File: config.mk
export PLATFORM = ihp-sg13g2
export DESIGN_NAME = watchdog_rst_gen
export DESIGN_NICKNAME = d
export VERILOG_FILES = /design/src/rtl/watchdog_rst_gen.sv
export SDC_FILE = /design/constraint.sdc
export NUM_CORES = 1
export LEC_CHECK = 0
export BUFFER_PORTS_ARGS = -buffer_cell sg13g2_buf_2
export CAP_MARGIN = 25
export CORE_AREA = 20 20 103 106
export DETAILED_ROUTE_END_ITERATION = 8
export DIE_AREA = 0 0 123 126
export HOLD_SLACK_MARGIN = 0.12
export PLACE_DENSITY = 0.81
export SLEW_MARGIN = 0
export SYNTH_ARGS = -nofsm -noshare
export SYNTH_HDL_FRONTEND = slang
export SYNTH_SLANG_ARGS = --single-unit
export TNS_END_PERCENT = 50
File: constraint.sdc
create_clock -name clk -period 3.03 [get_ports clk]
set_input_delay 0.606 -clock clk [delete_from_list [all_inputs] [get_ports clk]]
set_output_delay 0.606 -clock clk [all_outputs]
set_load 0.05 [all_outputs]
File: src/rtl/watchdog_rst_gen.sv
`default_nettype none
// ============================================================================
// Module      : watchdog_rst_gen
// Description : Kickable watchdog that generates the active-low reset request
//               for the elevator controller's reset-release stretcher.
//               If a kick is missed, the block first raises a warning, then
//               drives a fixed-length low pulse on rst_req_n. After
//               MAX_TRIPS consecutive trips it latches a permanent reset
//               until rst is asserted.
//
// Ports       : clk        - single clock, rising edge
//               rst        - synchronous active-high reset
//               enable     - arms the watchdog while high
//               kick       - single-cycle service strobe (sampled per cycle)
//               rst_req_n  - registered active-low reset request
//               warn       - registered, high while in the warning window
//               locked     - registered, high once lock-up has latched
//               trip_count - total trips since rst, saturating at 15
//
// Revision    : 1.0 - initial release
// ============================================================================
module watchdog_rst_gen #(
    parameter bit SIMULATION     = 1'b0,
    parameter int TIMEOUT_CYCLES = 10000,
    parameter int PULSE_CYCLES   = 16,
    parameter int MAX_TRIPS      = 3
) (
    input  logic       clk,
    input  logic       rst,
    input  logic       enable,
    input  logic       kick,
    output logic       rst_req_n,
    output logic       warn,
    output logic       locked,
    output logic [3:0] trip_count
);

    // Effective timing constants; SIMULATION swaps in short values so the
    // whole behaviour can be exercised in a few hundred cycles.
    localparam int c_TIMER_MAX = SIMULATION ? 10 : TIMEOUT_CYCLES;
    localparam int c_PULSE     = SIMULATION ? 3  : PULSE_CYCLES;
    localparam int c_WARN_AT   = c_TIMER_MAX / 2;

    // Counter values at which the next transition fires. The counters
    // start at 0 on entry, so each threshold is the "last" value minus one.
    localparam logic [13:0] c_TRIP_AT    = 14'(c_TIMER_MAX - 1);
    localparam logic [13:0] c_WARN_LAST  = 14'(c_WARN_AT - 1);
    localparam logic [7:0]  c_PULSE_LAST = 8'(c_PULSE - 1);
    localparam logic [3:0]  c_MAX_TRIPS  = 4'(MAX_TRIPS);
    localparam logic [3:0]  c_TRIP_SAT   = 4'd15;

    typedef enum logic [2:0] {
        ST_IDLE   = 3'd0,
        ST_ARMED  = 3'd1,
        ST_WARN   = 3'd2,
        ST_TRIP   = 3'd3,
        ST_LOCKED = 3'd4
    } state_t;

    state_t      r_state;
    state_t      w_state_nxt;
    logic [13:0] r_count;
    logic [13:0] w_count_nxt;
    logic [7:0]  r_pcount;
    logic [7:0]  w_pcount_nxt;
    logic [3:0]  r_consec;
    logic [3:0]  w_consec_nxt;
    logic [3:0]  r_trip_count;
    logic [3:0]  w_trip_count_nxt;
    logic        r_rst_req_n;
    logic        w_rst_req_n_nxt;
    logic        r_warn;
    logic        w_warn_nxt;
    logic        r_locked;
    logic        w_locked_nxt;
    logic [3:0]  w_consec_inc;

    // consec never exceeds MAX_TRIPS-1 (<= 14), so this cannot overflow.
    assign w_consec_inc = r_consec + 4'd1;

    // ------------------------------------------------------------------
    // Next-state and next-output logic. Outputs are computed here and
    // registered alongside the state so they change on the same edge as
    // the transition that causes them.
    // ------------------------------------------------------------------
    always_comb begin
        w_state_nxt      = r_state;
        w_count_nxt      = r_count;
        w_pcount_nxt     = r_pcount;
        w_consec_nxt     = r_consec;
        w_trip_count_nxt = r_trip_count;
        w_rst_req_n_nxt  = r_rst_req_n;
        w_warn_nxt       = r_warn;
        w_locked_nxt     = r_locked;

        case (r_state)
            ST_IDLE: begin
                if (enable) begin
                    w_state_nxt = ST_ARMED;
                    w_count_nxt = 14'd0;
                end
            end

            ST_ARMED, ST_WARN: begin
                // Priority: disable, then kick, then timeout, then warning.
                if (!enable) begin
                    w_state_nxt = ST_IDLE;
                    w_count_nxt = 14'd0;
                    w_warn_nxt  = 1'b0;
                end else if (kick) begin
                    w_state_nxt  = ST_ARMED;
                    w_count_nxt  = 14'd0;
                    w_warn_nxt   = 1'b0;
                    w_consec_nxt = 4'd0;
                end else if (r_count == c_TRIP_AT) begin
                    w_state_nxt     = ST_TRIP;
                    w_rst_req_n_nxt = 1'b0;
                    w_warn_nxt      = 1'b0;
                    w_pcount_nxt    = 8'd0;
                    if (r_trip_count != c_TRIP_SAT) begin
                        w_trip_count_nxt = r_trip_count + 4'd1;
                    end
                end else begin
                    w_count_nxt = r_count + 14'd1;
                    if ((r_state == ST_ARMED) && (r_count == c_WARN_LAST)) begin
                        w_state_nxt = ST_WARN;
                        w_warn_nxt  = 1'b1;
                    end
                end
            end

            ST_TRIP: begin
                // The reset pulse runs to completion regardless of kick or
                // enable, so the controller always sees a full-width reset.
                if (r_pcount == c_PULSE_LAST) begin
                    if (w_consec_inc == c_MAX_TRIPS) begin
                        // rst_req_n is left low here, so entering lock-up
                        // produces no high glitch between pulse and lock.
                        w_state_nxt  = ST_LOCKED;
                        w_locked_nxt = 1'b1;
                    end else begin
                        w_state_nxt     = ST_ARMED;
                        w_count_nxt     = 14'd0;
                        w_rst_req_n_nxt = 1'b1;
                        w_consec_nxt    = w_consec_inc;
                    end
                end else begin
                    w_pcount_nxt = r_pcount + 8'd1;
                end
            end

            ST_LOCKED: begin
                w_rst_req_n_nxt = 1'b0;
                w_locked_nxt    = 1'b1;
            end

            default: begin
                w_state_nxt     = ST_IDLE;
                w_count_nxt     = 14'd0;
                w_pcount_nxt    = 8'd0;
                w_rst_req_n_nxt = 1'b1;
                w_warn_nxt      = 1'b0;
                w_locked_nxt    = 1'b0;
            end
        endcase
    end

    // ------------------------------------------------------------------
    // State and output registers
    // ------------------------------------------------------------------
    always_ff @(posedge clk) begin
        if (rst) begin
            r_state      <= ST_IDLE;
            r_count      <= 14'd0;
            r_pcount     <= 8'd0;
            r_consec     <= 4'd0;
            r_trip_count <= 4'd0;
            r_rst_req_n  <= 1'b1;
            r_warn       <= 1'b0;
            r_locked     <= 1'b0;
        end else begin
            r_state      <= w_state_nxt;
            r_count      <= w_count_nxt;
            r_pcount     <= w_pcount_nxt;
            r_consec     <= w_consec_nxt;
            r_trip_count <= w_trip_count_nxt;
            r_rst_req_n  <= w_rst_req_n_nxt;
            r_warn       <= w_warn_nxt;
            r_locked     <= w_locked_nxt;
        end
    end

    assign rst_req_n  = r_rst_req_n;
    assign warn       = r_warn;
    assign locked     = r_locked;
    assign trip_count = r_trip_count;

endmodule
`default_nettype wire

File: ihp-sg13g2_excerpts/config.mk
# Excerpt of ihp-sg13g2/config.mk
# The design's config.mk overrides what is set with ?=.
export DONT_USE_CELLS += \
sg13g2_lgcp_1 \
sg13g2_sighold \
sg13g2_slgcp_1 \
sg13g2_dfrbp_2
export IO_PLACER_V ?= Metal2
export IO_PLACER_H ?= Metal3
export MIN_ROUTING_LAYER    ?= Metal2
export MAX_ROUTING_LAYER    ?= Metal5
File: ihp-sg13g2_excerpts/tech.lef
# Excerpt of ihp-sg13g2/lef/sg13g2_tech.lef
LAYER Metal1
  TYPE ROUTING ;
  DIRECTION HORIZONTAL ;
  PITCH 0.42 ;
  WIDTH 0.16 ;
END Metal1
LAYER Metal2
  TYPE ROUTING ;
  DIRECTION VERTICAL ;
  PITCH 0.48 ;
  WIDTH 0.20 ;
END Metal2
LAYER Metal3
  TYPE ROUTING ;
  DIRECTION HORIZONTAL ;
  PITCH 0.42 ;
  WIDTH 0.20 ;
END Metal3
LAYER Metal4
  TYPE ROUTING ;
  DIRECTION VERTICAL ;
  PITCH 0.48 ;
  WIDTH 0.20 ;
END Metal4
LAYER Metal5
  TYPE ROUTING ;
  DIRECTION HORIZONTAL ;
  PITCH 0.42 ;
  WIDTH 0.20 ;
END Metal5
# Excerpt of ihp-sg13g2/lef/sg13g2_stdcell.lef
SITE CoreSite
  CLASS CORE ;
  SIZE 0.48 BY 3.78 ;
END CoreSite
File: ihp-sg13g2_excerpts/setRC.tcl
# Excerpt of ihp-sg13g2/setRC.tcl
# Resistance in kohm and capacitance in pF, per um of wire. Final timing uses extracted values instead.
set_layer_rc -layer Metal2 -resistance 2.53519E-03 -capacitance 1.69121E-04
set_layer_rc -layer Metal3 -resistance 1.54329E-03 -capacitance 1.82832E-04
set_layer_rc -layer Metal4 -resistance 6.31424E-04 -capacitance 1.66454E-04
set_layer_rc -layer Metal5 -resistance 6.84051E-04 -capacitance 8.57431E-05
set_wire_rc -signal -resistance 2.07259E-03 -capacitance 1.73072E-04
set_wire_rc -clock -resistance 2.48603E-03 -capacitance 1.44812E-04
File: ihp-sg13g2_excerpts/cells.lib
/* Excerpt of the cell library that the flow read, with its values unchanged. It holds, for a
   selection of cell families, the type with the most total area after synthesis of run 1. It also
   covers part of the worst setup path after synthesis of run 1. Some of that path's arcs have their
   delay table, with only the index points near the path's slews and loads. Further tables are
   examples, with their first few index points only. Other cells, attributes and tables are omitted.
   */
/* ihp-sg13g2/lib/sg13g2_stdcell_typ_1p20V_25C.lib */
library (sg13g2_stdcell_typ_1p20V_25C) {
  delay_model : table_lookup;
  capacitive_load_unit (1,pf);
  leakage_power_unit : "1pW";
  time_unit : "1ns";
  voltage_unit : "1V";
  nom_temperature : 25;
  nom_voltage : 1.2;
  operating_conditions (sg13g2_stdcell_typ_1p20V_25C) {
    process : 1;
    temperature : 25;
    voltage : 1.2;
  }
  lu_table_template (TIMING_DELAY_7x7ds1) {
    variable_1 : input_net_transition;
    variable_2 : total_output_net_capacitance;
  }
  power_lut_template (passive_POWER_7x1ds1) {
    variable_1 : input_transition_time;
  }
  cell (sg13g2_a21oi_1) {
    area : 9.072;
    cell_leakage_power : 114.477;
    pin (Y) {
      direction : "output";
      function : "!((A1*A2)+B1)";
      max_capacitance : 0.3;
      timing () {
        related_pin : "A2";
        timing_sense : negative_unate;
        timing_type : combinational;
        cell_rise (TIMING_DELAY_7x7ds1) {
          index_1 ("0.0186, 0.0966, 0.174, 0.3294");
          index_2 ("0.001, 0.0234");
          values ( \
            "0.0549455, 0.186451", \
            "0.0831245, 0.219637", \
            "0.100136, 0.247476", \
            "0.12236, 0.296557" \
          );
        }
      }
    }
    pin (A1) {
      direction : "input";
      capacitance : 0.00301392;
      rise_capacitance : 0.00298592;
      fall_capacitance : 0.00304192;
    }
    pin (A2) {
      direction : "input";
      capacitance : 0.00304949;
      rise_capacitance : 0.00309582;
      fall_capacitance : 0.00300316;
    }
    pin (B1) {
      direction : "input";
      capacitance : 0.00287829;
      rise_capacitance : 0.0029488;
      fall_capacitance : 0.00280779;
    }
  }
  cell (sg13g2_and3_1) {
    area : 12.7008;
    pin (X) {
      direction : "output";
      function : "(A*B*C)";
      max_capacitance : 0.3;
      timing () {
        related_pin : "A";
        timing_sense : positive_unate;
        timing_type : combinational;
        cell_rise (TIMING_DELAY_7x7ds1) {
          index_1 ("0.174, 0.3294");
          index_2 ("0.001, 0.0234");
          values ( \
            "0.144849, 0.222502", \
            "0.178454, 0.258423" \
          );
        }
      }
    }
    pin (A) {
      direction : "input";
      capacitance : 0.00253572;
      rise_capacitance : 0.0025286;
      fall_capacitance : 0.00254283;
    }
    pin (B) {
      direction : "input";
      capacitance : 0.00251441;
      rise_capacitance : 0.00255653;
      fall_capacitance : 0.00247229;
    }
    pin (C) {
      direction : "input";
      capacitance : 0.00252248;
      rise_capacitance : 0.00257661;
      fall_capacitance : 0.00246835;
    }
  }
  cell (sg13g2_buf_2) {
    area : 9.072;
    pin (X) {
      direction : "output";
      function : "A";
      max_capacitance : 0.6;
      timing () {
        related_pin : "A";
        timing_sense : positive_unate;
        timing_type : combinational;
        cell_rise (TIMING_DELAY_7x7ds1) {
          index_1 ("0.0186, 0.0966");
          index_2 ("0.001, 0.0468");
          values ( \
            "0.0560683, 0.126202", \
            "0.0935084, 0.164723" \
          );
        }
      }
    }
    pin (A) {
      direction : "input";
      capacitance : 0.00261926;
      rise_capacitance : 0.002663;
      fall_capacitance : 0.00257552;
    }
  }
  cell (sg13g2_dfrbpq_1) {
    area : 48.9888;
    cell_leakage_power : 510.516;
    pin (Q) {
      direction : "output";
      function : "IQ";
      max_capacitance : 0.3;
    }
    pin (CLK) {
      direction : "input";
      capacitance : 0.00276968;
      rise_capacitance : 0.00296935;
      fall_capacitance : 0.00253673;
      internal_power () {
        rise_power (passive_POWER_7x1ds1) {
          index_1 ("0.0186, 0.0966");
          values ( \
            "0.0110468, 0.0106605" \
          );
        }
      }
    }
    pin (D) {
      direction : "input";
      capacitance : 0.00141962;
      rise_capacitance : 0.00140953;
      fall_capacitance : 0.00142972;
    }
    pin (RESET_B) {
      direction : "input";
      capacitance : 0.00508666;
      rise_capacitance : 0.00509659;
      fall_capacitance : 0.00507838;
    }
    ff (IQ,IQN) {
      clear : "RESET_B'";
      clocked_on : "CLK";
      next_state : "D";
    }
  }
  cell (sg13g2_mux2_1) {
    area : 18.144;
    cell_leakage_power : 246.339;
    pin (X) {
      direction : "output";
      function : "(!S*A0)+(S*A1)";
      max_capacitance : 0.3;
    }
    pin (A0) {
      direction : "input";
      capacitance : 0.00278055;
      rise_capacitance : 0.00282301;
      fall_capacitance : 0.00273808;
    }
    pin (A1) {
      direction : "input";
      capacitance : 0.00288461;
      rise_capacitance : 0.0029269;
      fall_capacitance : 0.00284232;
    }
    pin (S) {
      direction : "input";
      capacitance : 0.00505031;
      rise_capacitance : 0.00509659;
      fall_capacitance : 0.00500403;
    }
  }
  cell (sg13g2_nand2b_1) {
    area : 9.072;
    pin (Y) {
      direction : "output";
      function : "!(!A_N*B)";
      max_capacitance : 0.3;
      timing () {
        related_pin : "B";
        timing_sense : negative_unate;
        timing_type : combinational;
        cell_fall (TIMING_DELAY_7x7ds1) {
          index_1 ("0.0186, 0.0966");
          index_2 ("0.001, 0.0234");
          values ( \
            "0.0378554, 0.132506", \
            "0.0611691, 0.167966" \
          );
        }
      }
    }
    pin (A_N) {
      direction : "input";
      capacitance : 0.00224218;
      rise_capacitance : 0.0022721;
      fall_capacitance : 0.00221226;
    }
    pin (B) {
      direction : "input";
      capacitance : 0.00302537;
      rise_capacitance : 0.00314371;
      fall_capacitance : 0.00290704;
    }
  }
  cell (sg13g2_nand4_1) {
    area : 10.8864;
    pin (Y) {
      direction : "output";
      function : "!(A*B*C*D)";
      max_capacitance : 0.3;
      timing () {
        related_pin : "D";
        timing_sense : negative_unate;
        timing_type : combinational;
        cell_fall (TIMING_DELAY_7x7ds1) {
          index_1 ("0.0186, 0.0966");
          index_2 ("0.001, 0.0234");
          values ( \
            "0.0829563, 0.26089", \
            "0.108794, 0.289985" \
          );
        }
      }
    }
    pin (A) {
      direction : "input";
      capacitance : 0.00287103;
      rise_capacitance : 0.00290247;
      fall_capacitance : 0.00283958;
    }
    pin (B) {
      direction : "input";
      capacitance : 0.00301034;
      rise_capacitance : 0.00310698;
      fall_capacitance : 0.00291369;
    }
    pin (C) {
      direction : "input";
      capacitance : 0.00302907;
      rise_capacitance : 0.00313842;
      fall_capacitance : 0.00291972;
    }
    pin (D) {
      direction : "input";
      capacitance : 0.00299934;
      rise_capacitance : 0.00312127;
      fall_capacitance : 0.00287742;
    }
  }
  cell (sg13g2_nor3_1) {
    area : 9.072;
    cell_leakage_power : 95.0841;
    pin (Y) {
      direction : "output";
      function : "!(A+B+C)";
      max_capacitance : 0.3;
      timing () {
        related_pin : "C";
        timing_sense : negative_unate;
        timing_type : combinational;
        cell_rise (TIMING_DELAY_7x7ds1) {
          index_1 ("0.0966, 0.174");
          index_2 ("0.001, 0.0234");
          values ( \
            "0.079928, 0.28532", \
            "0.0963977, 0.315647" \
          );
        }
      }
    }
    pin (A) {
      direction : "input";
      capacitance : 0.00301098;
      rise_capacitance : 0.00297013;
      fall_capacitance : 0.00305182;
    }
    pin (B) {
      direction : "input";
      capacitance : 0.00302226;
      rise_capacitance : 0.00301265;
      fall_capacitance : 0.00303188;
    }
    pin (C) {
      direction : "input";
      capacitance : 0.00289876;
      rise_capacitance : 0.00297618;
      fall_capacitance : 0.00282134;
    }
  }
}
### Cells and area after synthesis of run 1, for the excerpt's cell types

Cells by type
* dfrbpq_1: count 36, total area 1763.6 um^2
* a21oi_1: count 28, total area 254.0 um^2
* nor3_1: count 26, total area 235.9 um^2
* mux2_1: count 10, total area 181.4 um^2
* nand4_1: count 10, total area 108.9 um^2
* and3_1: count 7, total area 88.9 um^2
* buf_2: count 3, total area 27.2 um^2
* nand2b_1: count 2, total area 18.1 um^2
* other types (23): count 155, total area 1465.8 um^2
* total: count 277, total area 4143.8 um^2

### Worst setup path after synthesis of run 1, arc by arc

Ideal clock, no wire load.

* kind: input -> register
* input arrival: 0.6060 ns

Arc by arc
* nand2b_1: pins B to Y, transitions rise to fall, input slew 0.0000 ns, load capacitance 0.0164 pF, cell delay 0.0954 ns, arrival at the output 0.7014 ns
* nor3_1: pins C to Y, transitions fall to rise, input slew 0.1061 ns, load capacitance 0.0117 pF, cell delay 0.1808 ns, arrival at the output 0.8823 ns
* and3_1: pins A to X, transitions rise to rise, input slew 0.1902 ns, load capacitance 0.0087 pF, cell delay 0.1751 ns, arrival at the output 1.0574 ns
* buf_2: pins A to X, transitions rise to rise, input slew 0.0577 ns, load capacitance 0.0293 pF, cell delay 0.1184 ns, arrival at the output 1.1758 ns
* nand4_1: pins D to Y, transitions rise to fall, input slew 0.0708 ns, load capacitance 0.0030 pF, cell delay 0.1164 ns, arrival at the output 1.2922 ns
* a21oi_1: pins A2 to Y, transitions fall to rise, input slew 0.1113 ns, load capacitance 0.0014 pF, cell delay 0.0889 ns, arrival at the output 1.3810 ns

* arrival time: 1.3810 ns
* data required time: 2.9038 ns
* setup slack: 1.5228 ns

==> results of run 1 <==
## registers in the layout, summed over array words and instances (netlist names)
| name | cells |
|---|---|
| rst_req_n | 1 |
| trip_count | 4 |
| r_pcount | 8 |
| r_consec | 4 |
| warn | 1 |
| locked | 1 |
| r_state | 3 |
| r_count | 14 |
## worst register-to-register path: cells and delay by family (launching register included)
family	cells	stage delay, ns
flip-flops	1	0.24
AND/OR/NAND/NOR	2	0.60
multiplexers	1	0.24
AO/OA/AOI/OAI	2	0.48
## worst min-delay path by stage
stage / start / endpoint / slack [ns] / cells after the start
CTS: r_count[8] / r_count[8] / 0.33 / 2
finish: r_count[9] / r_count[9] / 0.33 / 2
global route: r_count[8] / r_count[8] / 0.35 / 2
detailed placement: r_count[8] / r_count[8] / 0.32 / 2
global placement: r_count[9] / r_count[9] / 0.30 / 2
floorplan: r_count[9] / r_count[9] / 0.29 / 2
## placed cells by master (no fill, tap or decap), types with 9 or more instances in the layout
| cell type | synthesis | routed |
|---|---|---|
| nand2_1 | 11 | 11 |
| mux2_1 | 10 | 10 |
| tiehi | 1 | 36 |
| nor2_1 | 15 | 15 |
| dfrbpq_1 | 36 | 36 |
| buf_1 | 12 | 13 |
| o21ai_1 | 16 | 16 |
| nand3_1 | 13 | 13 |
| and2_1 | 12 | 12 |
| nand4_1 | 10 | 10 |
| buf_4 | 0 | 9 |
| inv_1 | 20 | 24 |
| a21oi_1 | 28 | 28 |
| nor3_1 | 26 | 26 |
| buf_2 | 3 | 10 |
## logic make-up (layout without fill, tap and decap cells)
group,after synthesis,count (layout),synth area share
AOI/OAI and AO/OA,62,62,0.152
xor gates and xnor gates,5,5,0.0175
buffers and inverters,35,56,0.0539
muxes,10,10,0.0438
DFF,36,36,0.426
and+or+nand+nor,128,128,0.305
other,1,36,0.00175
## power breakdown
part           internal (W)  switching [W]
combinational     0.0000346      0.0000688
clock              0.000113       0.000112
sequential         0.000652     0.00000963
## layout make-up
type | instances | area (µm²) | share of cell area
repair buffers | 23 | 185 | 0.0400
clock inverters | 4 | 21.8 | 0.00471
clock buffers | 9 | 131 | 0.0283
inverters | 20 | 109 | 0.0236
tie cells | 36 | 261 | 0.0565
multi-input cells | 205 | 2150 | 0.465
flip-flops and latches | 36 | 1760 | 0.382
## metal layers
layer | part of all wire | up-vias | global-route usage
Metal1 | - | 1107 | -
Metal3 | 0.40 | 63 | 0.0969
Metal5 | 0.0047 | - | 0
Metal2 | 0.56 | 935 | 0.184
Metal4 | 0.036 | 3 | 0
## through the flow
stage | utilization | instance area, µm² | worst slack, ns | cells | hold WS, ns
finish | 0.673 | 4620 | 1.34 | 333 | 0.334
global route | 0.673 | 4620 | 1.22 | 333 | 0.354
floorplan | - | 4400 | 1.52 | 312 | 0.288
CTS | 0.673 | 4620 | 1.35 | 333 | 0.334
global placement | 0.651 | 4470 | 1.27 | 320 | 0.301
detailed placement | 0.651 | 4470 | 1.23 | 320 | 0.323
==> flow_metrics.env, run 1 <==
export IMPL_hpwlAfterDp_um=5380
export IMPL_tapCellCount=0
export IMPL_postCtsResizedCells=0
export IMPL_worstPathMaxFanout=6
export IMPL_hold_path_class="reg2reg"
export IMPL_drc=0
export IMPL_clockBufferDepth=2
export IMPL_end_kind="flip-flop"
export IMPL_crit_arrival_ns=1.80
export IMPL_nFillCells=343
export IMPL_final_max_slew_viol_count=0
export IMPL_cp_buffers_inverters=0
export IMPL_drt_iter0_drc=146
export IMPL_track_usage=0.0672
export IMPL_layout_drive_gt1_share=0.0781
export IMPL_ir_worst_vdd_uv=2560
export IMPL_ys_ff_latch=36
export IMPL_finalHoldViolCount=0
export IMPL_netlist_area_mm2=0.00414
export IMPL_fin_crit_sh=0.557
export IMPL_clk_pin_slew_ns=0.04
export IMPL_cp_startpoint="r_count[3]"
export IMPL_synthDistinctLibCells=31
export IMPL_io_pins=11
export IMPL_grt_setup_unrepaired="false"
export IMPL_portBuffers=10
export IMPL_cts_buffers=9
export IMPL_cp_slowest_cell="a221oi_1"
export IMPL_num_vias=2108
export IMPL_cp_cell_sequence="nand4_1 -> nor4_2 -> a21oi_2 -> a221oi_1 -> mux2_1"
export IMPL_critPathKind="reg2reg"
export IMPL_wl_um=7040
export IMPL_die_x_um=123
export IMPL_synth_yosys_seq_area_share=0.426
export IMPL_cp_depth=5
export IMPL_grt_overflow=0
export IMPL_grt_pass1_wl_um=11900
export IMPL_synth_common_cells="36 x dfrbpq_1, 28 x a21oi_1, 26 x nor3_1"
export IMPL_initial_core_util=0.604
export IMPL_reg2regPathDepth=5
export IMPL_max_freq_ghz=0.592
export IMPL_skew_ns=0.00769
export IMPL_grt_max_degree=9
export IMPL_dieHeight_um=126
export IMPL_synth_main_ff_cell="dfrbpq_1"
export IMPL_place_congestion=0.477
export IMPL_drv_fanout=0
export IMPL_dieArea_mm2=0.0155
export IMPL_routed_via_density=6.33
export IMPL_start_kind="flip-flop"
export IMPL_total_power_w=0.000990
export IMPL_cts_root_buf="buf_4"
export IMPL_synth_top_area_frac=0.426
export IMPL_syn_inst=277
export IMPL_maxSlewHeadroom=0.840
export IMPL_antenna_found_initial=0
export IMPL_yosysTopAreaCell="dfrbpq_1"
export IMPL_fp_coreArea_mm2=0.00687
export IMPL_rows=22
export IMPL_rrSetupSlack_ns=1.34
export IMPL_cts_sinks=36
export IMPL_cp_required_ns=3.14
export IMPL_syn_to_final_growth_pct=11.5
export IMPL_crit_family="simple AND/OR/NAND/NOR gates"
export IMPL_antenna_left=0
export IMPL_clk_latency_ns=0.23
export IMPL_diodes=0
export IMPL_outcome="complete, no violations"
export IMPL_metal3WireLength_um=2820
export IMPL_grt_pass1_vias=2081
export IMPL_synth_area_per_cell_um2=15.0
export IMPL_power_density_mw_per_mm2=214
export IMPL_setup_viol=0
export IMPL_worst_slew_pin_slew_ns=0.402
export IMPL_wl_metal4_um=251
export IMPL_cts_post_setup_buffers_inserted=0
export IMPL_first_pass_iters=4
export IMPL_post_drt_wl_per_cell_um=21.1
export IMPL_r2r_end="r_state[0]"
export IMPL_p_leak_nw=157
export IMPL_crit_end="r_state[0]"
export IMPL_wl_metal2_um=3940
export IMPL_yosysWarningCount=1
export IMPL_yosysMostFrequentCell="dfrbpq_1"
export IMPL_r2r_start="r_count[3]"
export IMPL_drv_cap=0
export IMPL_tritoncts="built"
export IMPL_holdBufCountCts=0
export IMPL_max_stage_delay_ns=0.35
export IMPL_period_needed_ns=1.69
export IMPL_finalSetupTns_ns=0
export IMPL_fin_nets=335
export IMPL_synthTopCellsByArea="dfrbpq_1 43%, a21oi_1 6.1%, nor3_1 5.7%"
export IMPL_htreeDepth=3
(Power assumes the default switching activity.)
==> run 2: changes to the inputs <==
--- a/config.mk
+++ b/config.mk
@@ -7,11 +7,11 @@
 export LEC_CHECK = 0
 export BUFFER_PORTS_ARGS = -buffer_cell sg13g2_buf_2
 export CAP_MARGIN = 25
-export CORE_AREA = 20 20 103 106
+export CORE_AREA = 20 20 108 111
 export DETAILED_ROUTE_END_ITERATION = 8
-export DIE_AREA = 0 0 123 126
+export DIE_AREA = 0 0 128 131
 export HOLD_SLACK_MARGIN = 0.12
-export PLACE_DENSITY = 0.81
+export PLACE_DENSITY = 0.76
 export SLEW_MARGIN = 0
 export SYNTH_ARGS = -nofsm -noshare
 export SYNTH_HDL_FRONTEND = slang
==> constraint.sdc (replaced) <==
create_clock -name clk -period 1.4 [get_ports clk]
set_input_delay 0.28 -clock clk [delete_from_list [all_inputs] [get_ports clk]]
set_output_delay 0.28 -clock clk [all_outputs]
set_load 0.05 [all_outputs]
==> run 2 against run 1 <==
Net effect: non-clock buffer count is 33 higher; largest cell class unchanged; clock-buffer cell count stayed put; utilization is 2.8 points lower; highest routed layer unchanged; register-to-register slack worse by 1.3 ns.
==> flow_metrics.env, run 2 (synthesized netlist as in run 1, its figures left out) <==
export IMPL_hold_path_depth=2
export IMPL_grtUsagemetal2=0.156
export IMPL_hpwlAfterDp_um=5740
export IMPL_first_pass_iters=4
export IMPL_fin_crit_sh=0.946
export IMPL_die_x_um=128
export IMPL_initial_core_util=0.543
export IMPL_fp_coreArea_mm2=0.00764
export IMPL_clk_pin_slew_ns=0.04
export IMPL_layout_drive_gt1_share=0.115
export IMPL_start_kind="flip-flop"
export IMPL_place_ws_ns=-0.0280
export IMPL_top_register="r_count"
export IMPL_wl_um=7570
export IMPL_outcome="complete, no violations"
export IMPL_cp_cell_sequence="nand4_1 -> nor4_2 -> buf_2 -> a21oi_2 -> a221oi_1 -> buf_2 -> mux2_1"
export IMPL_fin_nets=368
export IMPL_power_density_mw_per_mm2=441
export IMPL_io_pins=11
export IMPL_skew_ns=0.00689
export IMPL_crit_arrival_ns=1.43
export IMPL_tapCellCount=0
export IMPL_hold_end="r_pcount[0]"
export IMPL_routed_via_density=6.12
export IMPL_grtUsagemetal4=0
export IMPL_grt_pass1_vias=2157
export IMPL_use_metal3=0.104
export IMPL_worst_slack_ns=0.0761
export IMPL_r2r_end="r_state[2]"
export IMPL_tritoncts="built"
export IMPL_dieArea_mm2=0.0168
export IMPL_max_freq_ghz=0.755
export IMPL_grt_busiest_layer="Metal2"
export IMPL_p_leak_nw=188
export IMPL_drt_iter0_drc=95
export IMPL_placedInstanceArea_mm2=0.00469
export IMPL_r2r_start="r_count[0]"
export IMPL_cp_startpoint="r_count[0]"
export IMPL_critPathKind="reg2reg"
export IMPL_rrSetupSlack_ns=0.08
export IMPL_post_drt_wl_per_cell_um=20.7
export IMPL_layout_commonest_cell="buf_1"
export IMPL_diodes=0
export IMPL_final_max_slew_viol_count=0
export IMPL_drc=0
export IMPL_syn_to_final_growth_pct=18.9
export IMPL_ir_worst_vdd_uv=4000
export IMPL_place_congestion=0.494
export IMPL_hold_path_class="in2reg"
export IMPL_rows=23
export IMPL_cp_slowest_cell="dfrbpq_2"
export IMPL_period_needed_ns=1.32
export IMPL_holdBufCountCts=0
export IMPL_cts_buffers=9
export IMPL_top_regs="r_count (14), r_pcount (8)"
export IMPL_cp_required_ns=1.50
export IMPL_grt_pass1_wl_um=12300
export IMPL_dieHeight_um=131
export IMPL_reg2regPathDepth=7
export IMPL_portBuffers=10
export IMPL_max_stage_delay_ns=0.21
export IMPL_cts_root_buf="buf_4"
export IMPL_drv_cap=0
export IMPL_grt_setup_unrepaired="true"
export IMPL_drv_fanout=0
export IMPL_num_vias=2240
export IMPL_cpMostUsedCell="buf_2"
export IMPL_setup_viol=0
export IMPL_maxSlewHeadroom=0.925
export IMPL_clockBufferDepth=2
export IMPL_antenna_left=0
export IMPL_fin_area_mm2=0.00493
export IMPL_layout_common_cells="38 x buf_1, 36 x tiehi, 31 x dfrbpq_1, 28 x a21oi_1, 25 x nor3_1"
export IMPL_cts_sinks=36
export IMPL_track_usage=0.0638
export IMPL_clk_latency_ns=0.22
export IMPL_finalSetupTns_ns=0
export IMPL_htreeDepth=3
export IMPL_end_kind="flip-flop"
export IMPL_grt_overflow=0
export IMPL_nFillCells=406
export IMPL_worst_slew_pin_slew_ns=0.188
export IMPL_finalHoldViolCount=0
export IMPL_worstPathMaxFanout=5
export IMPL_final_util=0.645
export IMPL_grt_max_degree=9
export IMPL_largest_register_ff_count=14
export IMPL_antenna_found_initial=0
export IMPL_worstHoldStart="rst"
run 2: repair_timing:
item,in CTS,in global routing
pin swaps,1,6
endpoints found under the setup margin,7,22
hold endpoints to repair,0,0
resized for setup,0,10
setup buffers,1,5
run 2: worst max-delay path by stage:
stage / slack (ns) / depth (start not counted) / to
2_1_floorplan: 0.03 / 5 / r_state[0]
3_3_place_gp: 0.04 / 7 / r_count[2]
3_5_place_dp: -0.03 / 5 / r_pcount[6]
4_1_cts: 0.02 / 7 / r_state[2]
5_1_grt: -0.01 / 7 / r_state[2]
6_report: 0.08 / 7 / r_state[2]
run 2: metrics by stage:
stage / hold slack (ns) / total power (W) / std cells
6_report: 0.235 / 0.00218 / 366
5_1_grt: 0.227 / 0.00226 / 366
4_1_cts: 0.228 / 0.00217 / 361
3_5_place_dp: 0.306 / 0.00169 / 347
3_3_place_gp: 0.299 / 0.00168 / 347
2_1_floorplan: 0.288 / 0.00161 / 312
run 2: report_power, final:
part	total [W]	switching (W)	internal, W
registers	0.00143	0.0000163	0.00141
clock network	0.000486	0.000242	0.000244
logic	0.000260	0.000165	0.0000958
run 2: final cells by class:
class                      count  area, µm²  share of cell area
clock inverter                 4       21.8             0.00442
multi-input combinational    205       2180               0.442
timing repair buffer          56        454              0.0920
sequential                    36       1770               0.360
inverter                      20        109              0.0221
clock buffer                   9        131              0.0265
tie                           36        261              0.0530
run 2: layer usage:
| layer | routed length, µm | share of wire | vias to the layer above |
|---|---|---|---|
| Metal5 | 44 | 0.0058 | - |
| Metal4 | 316 | 0.042 | 3 |
| Metal3 | 3340 | 0.44 | 58 |
| Metal2 | 3870 | 0.51 | 1010 |
| Metal1 | - | - | 1169 |
run 2: worst max-delay path: cells and delay by family, from the launching register on:
kind            cells  cell delay (ns)
compound gates      2             0.24
buf+inv             2             0.27
mux                 1             0.16
simple gates        2             0.32
flops               1             0.21
==> run 3: changes to the inputs <==
--- a/config.mk
+++ b/config.mk
@@ -7,11 +7,13 @@
 export LEC_CHECK = 0
 export BUFFER_PORTS_ARGS = -buffer_cell sg13g2_buf_2
 export CAP_MARGIN = 25
-export CORE_AREA = 20 20 108 111
+export CELL_PAD_IN_SITES_DETAIL_PLACEMENT = 0
+export CELL_PAD_IN_SITES_GLOBAL_PLACEMENT = 2
+export CORE_AREA = 20 20 127 130
 export DETAILED_ROUTE_END_ITERATION = 8
-export DIE_AREA = 0 0 128 131
+export DIE_AREA = 0 0 147 150
 export HOLD_SLACK_MARGIN = 0.12
-export PLACE_DENSITY = 0.76
+export PLACE_DENSITY_LB_ADDON = 0.1
 export SLEW_MARGIN = 0
 export SYNTH_ARGS = -nofsm -noshare
 export SYNTH_HDL_FRONTEND = slang
==> run 3 against run 2 <==
Net effect: via count down 1.3%; die area up 32%; cell area up 1.1%; critical path depth down 1; sequential share of layout area down 0.58 points; flip-flop and latch count unchanged; clock skew about the same; global-route usage down 1.1 points; register-to-register slack better by 0.02 ns; sequential power about the same; combinational power up 3%; routed wire length up 6.4%; largest power group unchanged.
==> flow_metrics.env, run 3 (synthesized netlist as in run 1, its figures left out) <==
export IMPL_worstPathMaxFanout=4
export IMPL_tapCellCount=0
export IMPL_rows=28
export IMPL_top_regs="r_count (14), r_pcount (8)"
export IMPL_grt_setup_unrepaired="false"
export IMPL_clk_latency_ns=0.23
export IMPL_layout_commonest_cell="buf_1"
export IMPL_dp_cells=359
export IMPL_worst_slack_ns=0.0997
export IMPL_die_x_um=147
export IMPL_grt_pass1_wl_um=13200
export IMPL_initial_core_util=0.367
export IMPL_first_pass_iters=4
export IMPL_post_drt_wl_per_cell_um=21.5
export IMPL_dieArea_mm2=0.0221
export IMPL_crit_arrival_ns=1.42
export IMPL_largest_register_ff_count=14
export IMPL_grtUsagemetal2=0.136
export IMPL_critPathKind="reg2reg"
export IMPL_htreeDepth=3
export IMPL_layout_common_cells="45 x buf_1, 36 x dfrbpq_1, 36 x tiehi, 26 x a21oi_1, 26 x nor3_1"
export IMPL_cts_sinks=36
export IMPL_start_kind="flip-flop"
export IMPL_p_leak_nw=402
export IMPL_fin_nets=376
export IMPL_drt_iter0_drc=120
export IMPL_setup_viol=0
export IMPL_hold_ws_ns=0.241
export IMPL_final_max_slew_viol_count=0
export IMPL_stdcell_count=374
export IMPL_nFillCells=729
export IMPL_clockBufferDepth=2
export IMPL_syn_to_final_growth_pct=20.2
export IMPL_fp_coreArea_mm2=0.0113
export IMPL_holdBufCountCts=0
export IMPL_ir_worst_vdd_uv=7830
export IMPL_grt_overflow=0
export IMPL_worst_slew_pin_slew_ns=0.193
export IMPL_tritoncts="built"
export IMPL_power_density_mw_per_mm2=440
export IMPL_max_freq_ghz=0.769
export IMPL_period_needed_ns=1.30
export IMPL_cts_buffers=9
export IMPL_hpwlAfterDp_um=6160
export IMPL_track_usage=0.0531
export IMPL_end_kind="flip-flop"
export IMPL_use_metal3=0.0835
export IMPL_num_vias=2212
export IMPL_clk_pin_slew_ns=0.04
export IMPL_hold_path_class="in2reg"
export IMPL_grtUsagemetal4=0
export IMPL_maxSlewHeadroom=0.923
export IMPL_top_register="r_count"
export IMPL_drv_cap=0
export IMPL_outcome="complete, no violations"
export IMPL_routed_via_density=5.91
export IMPL_fin_crit_sh=0.929
export IMPL_grt_busiest_layer="Metal2"
export IMPL_skew_ns=0.00660
export IMPL_diodes=0
export IMPL_grt_pass1_vias=2253
export IMPL_drv_fanout=0
export IMPL_drc=0
export IMPL_total_power_w=0.00219
export IMPL_io_pins=11
export IMPL_place_ws_ns=-0.0218
export IMPL_layout_drive_gt1_share=0.104
export IMPL_cts_root_buf="buf_4"
export IMPL_portBuffers=10
export IMPL_dieHeight_um=150
export IMPL_grt_max_degree=9
export IMPL_cp_required_ns=1.52
export IMPL_finalHoldViolCount=0
export IMPL_reg2regPathDepth=6
export IMPL_place_congestion=0.453
export IMPL_antenna_found_initial=0
export IMPL_hold_path_depth=2
export IMPL_wl_um=8050
export IMPL_antenna_left=0
-- run 3: changes by cell type in the layout (fill, tap and decap cells not counted), moves of 2 or more --
cell and delta:
buf_1 +7, dfrbpq_2 -5, dfrbpq_1 +5, a21oi_2 +2, a21oi_1 -2
-- run 3: report_power, final --
group / total, W / switching (W) / internal (W)
registers: 0.00142 / 0.0000115 / 0.00141
logic: 0.000268 / 0.000168 / 0.0000999
clock network: 0.000502 / 0.000257 / 0.000244
total: 0.00219 / 0.000437 / 0.00175
-- run 3: area by class of cell --
type	instances	area, µm²	area share
Sequential cell	36	1760	0.354
Inverter	20	109	0.0218
Timing Repair Buffer	64	519	0.104
Multi-Input combinational cell	205	2180	0.437
Tie cell	36	261	0.0524
Clock buffer	9	131	0.0262
Clock inverter	4	21.8	0.00437
-- run 3: through the flow --
step                      utilization  cell area (µm²)  setup TNS (ns)
after floorplan                     -             4400               0
after global placement          0.425             4790         -0.0753
after detailed placement        0.425             4790         -0.0767
after CTS                       0.438             4940               0
after global routing            0.442             4980               0
final                           0.442             4980               0
-- run 3: repair_timing --
action / in CTS / in global routing
gates resized for setup: 0 / 4
setup buffers: 0 / 2
endpoints found under the hold margin: 0 / 0
endpoints found under the setup margin: 0 / 19
-- run 3: worst paths after layout --
kind | from | end | slack (ns)
setup / recovery | r_count[11] | r_state[0] | 0.1
hold / removal | rst | r_pcount[0] | 0.24
setup reg to reg | r_count[11] | r_state[0] | 0.1
hold reg to reg | r_count[9] | r_count[9] | 0.32
-- run 3: critical path: stages, from the launching register on --
cell	delay [ns]
dfrbpq_1	0.19
nor4_2	0.17
and2_1	0.17
nand4_1	0.17
a221oi_1	0.18
buf_2	0.15
mux2_1	0.17
-- run 3: layer usage --
layer | share of wire | vias up | wire [µm]
Metal1 | - | 1194 | -
Metal2 | 0.54 | 1002 | 4350
Metal3 | 0.45 | 16 | 3600
Metal4 | 0.012 | 0 | 99
Metal5 | 0 | - | 0
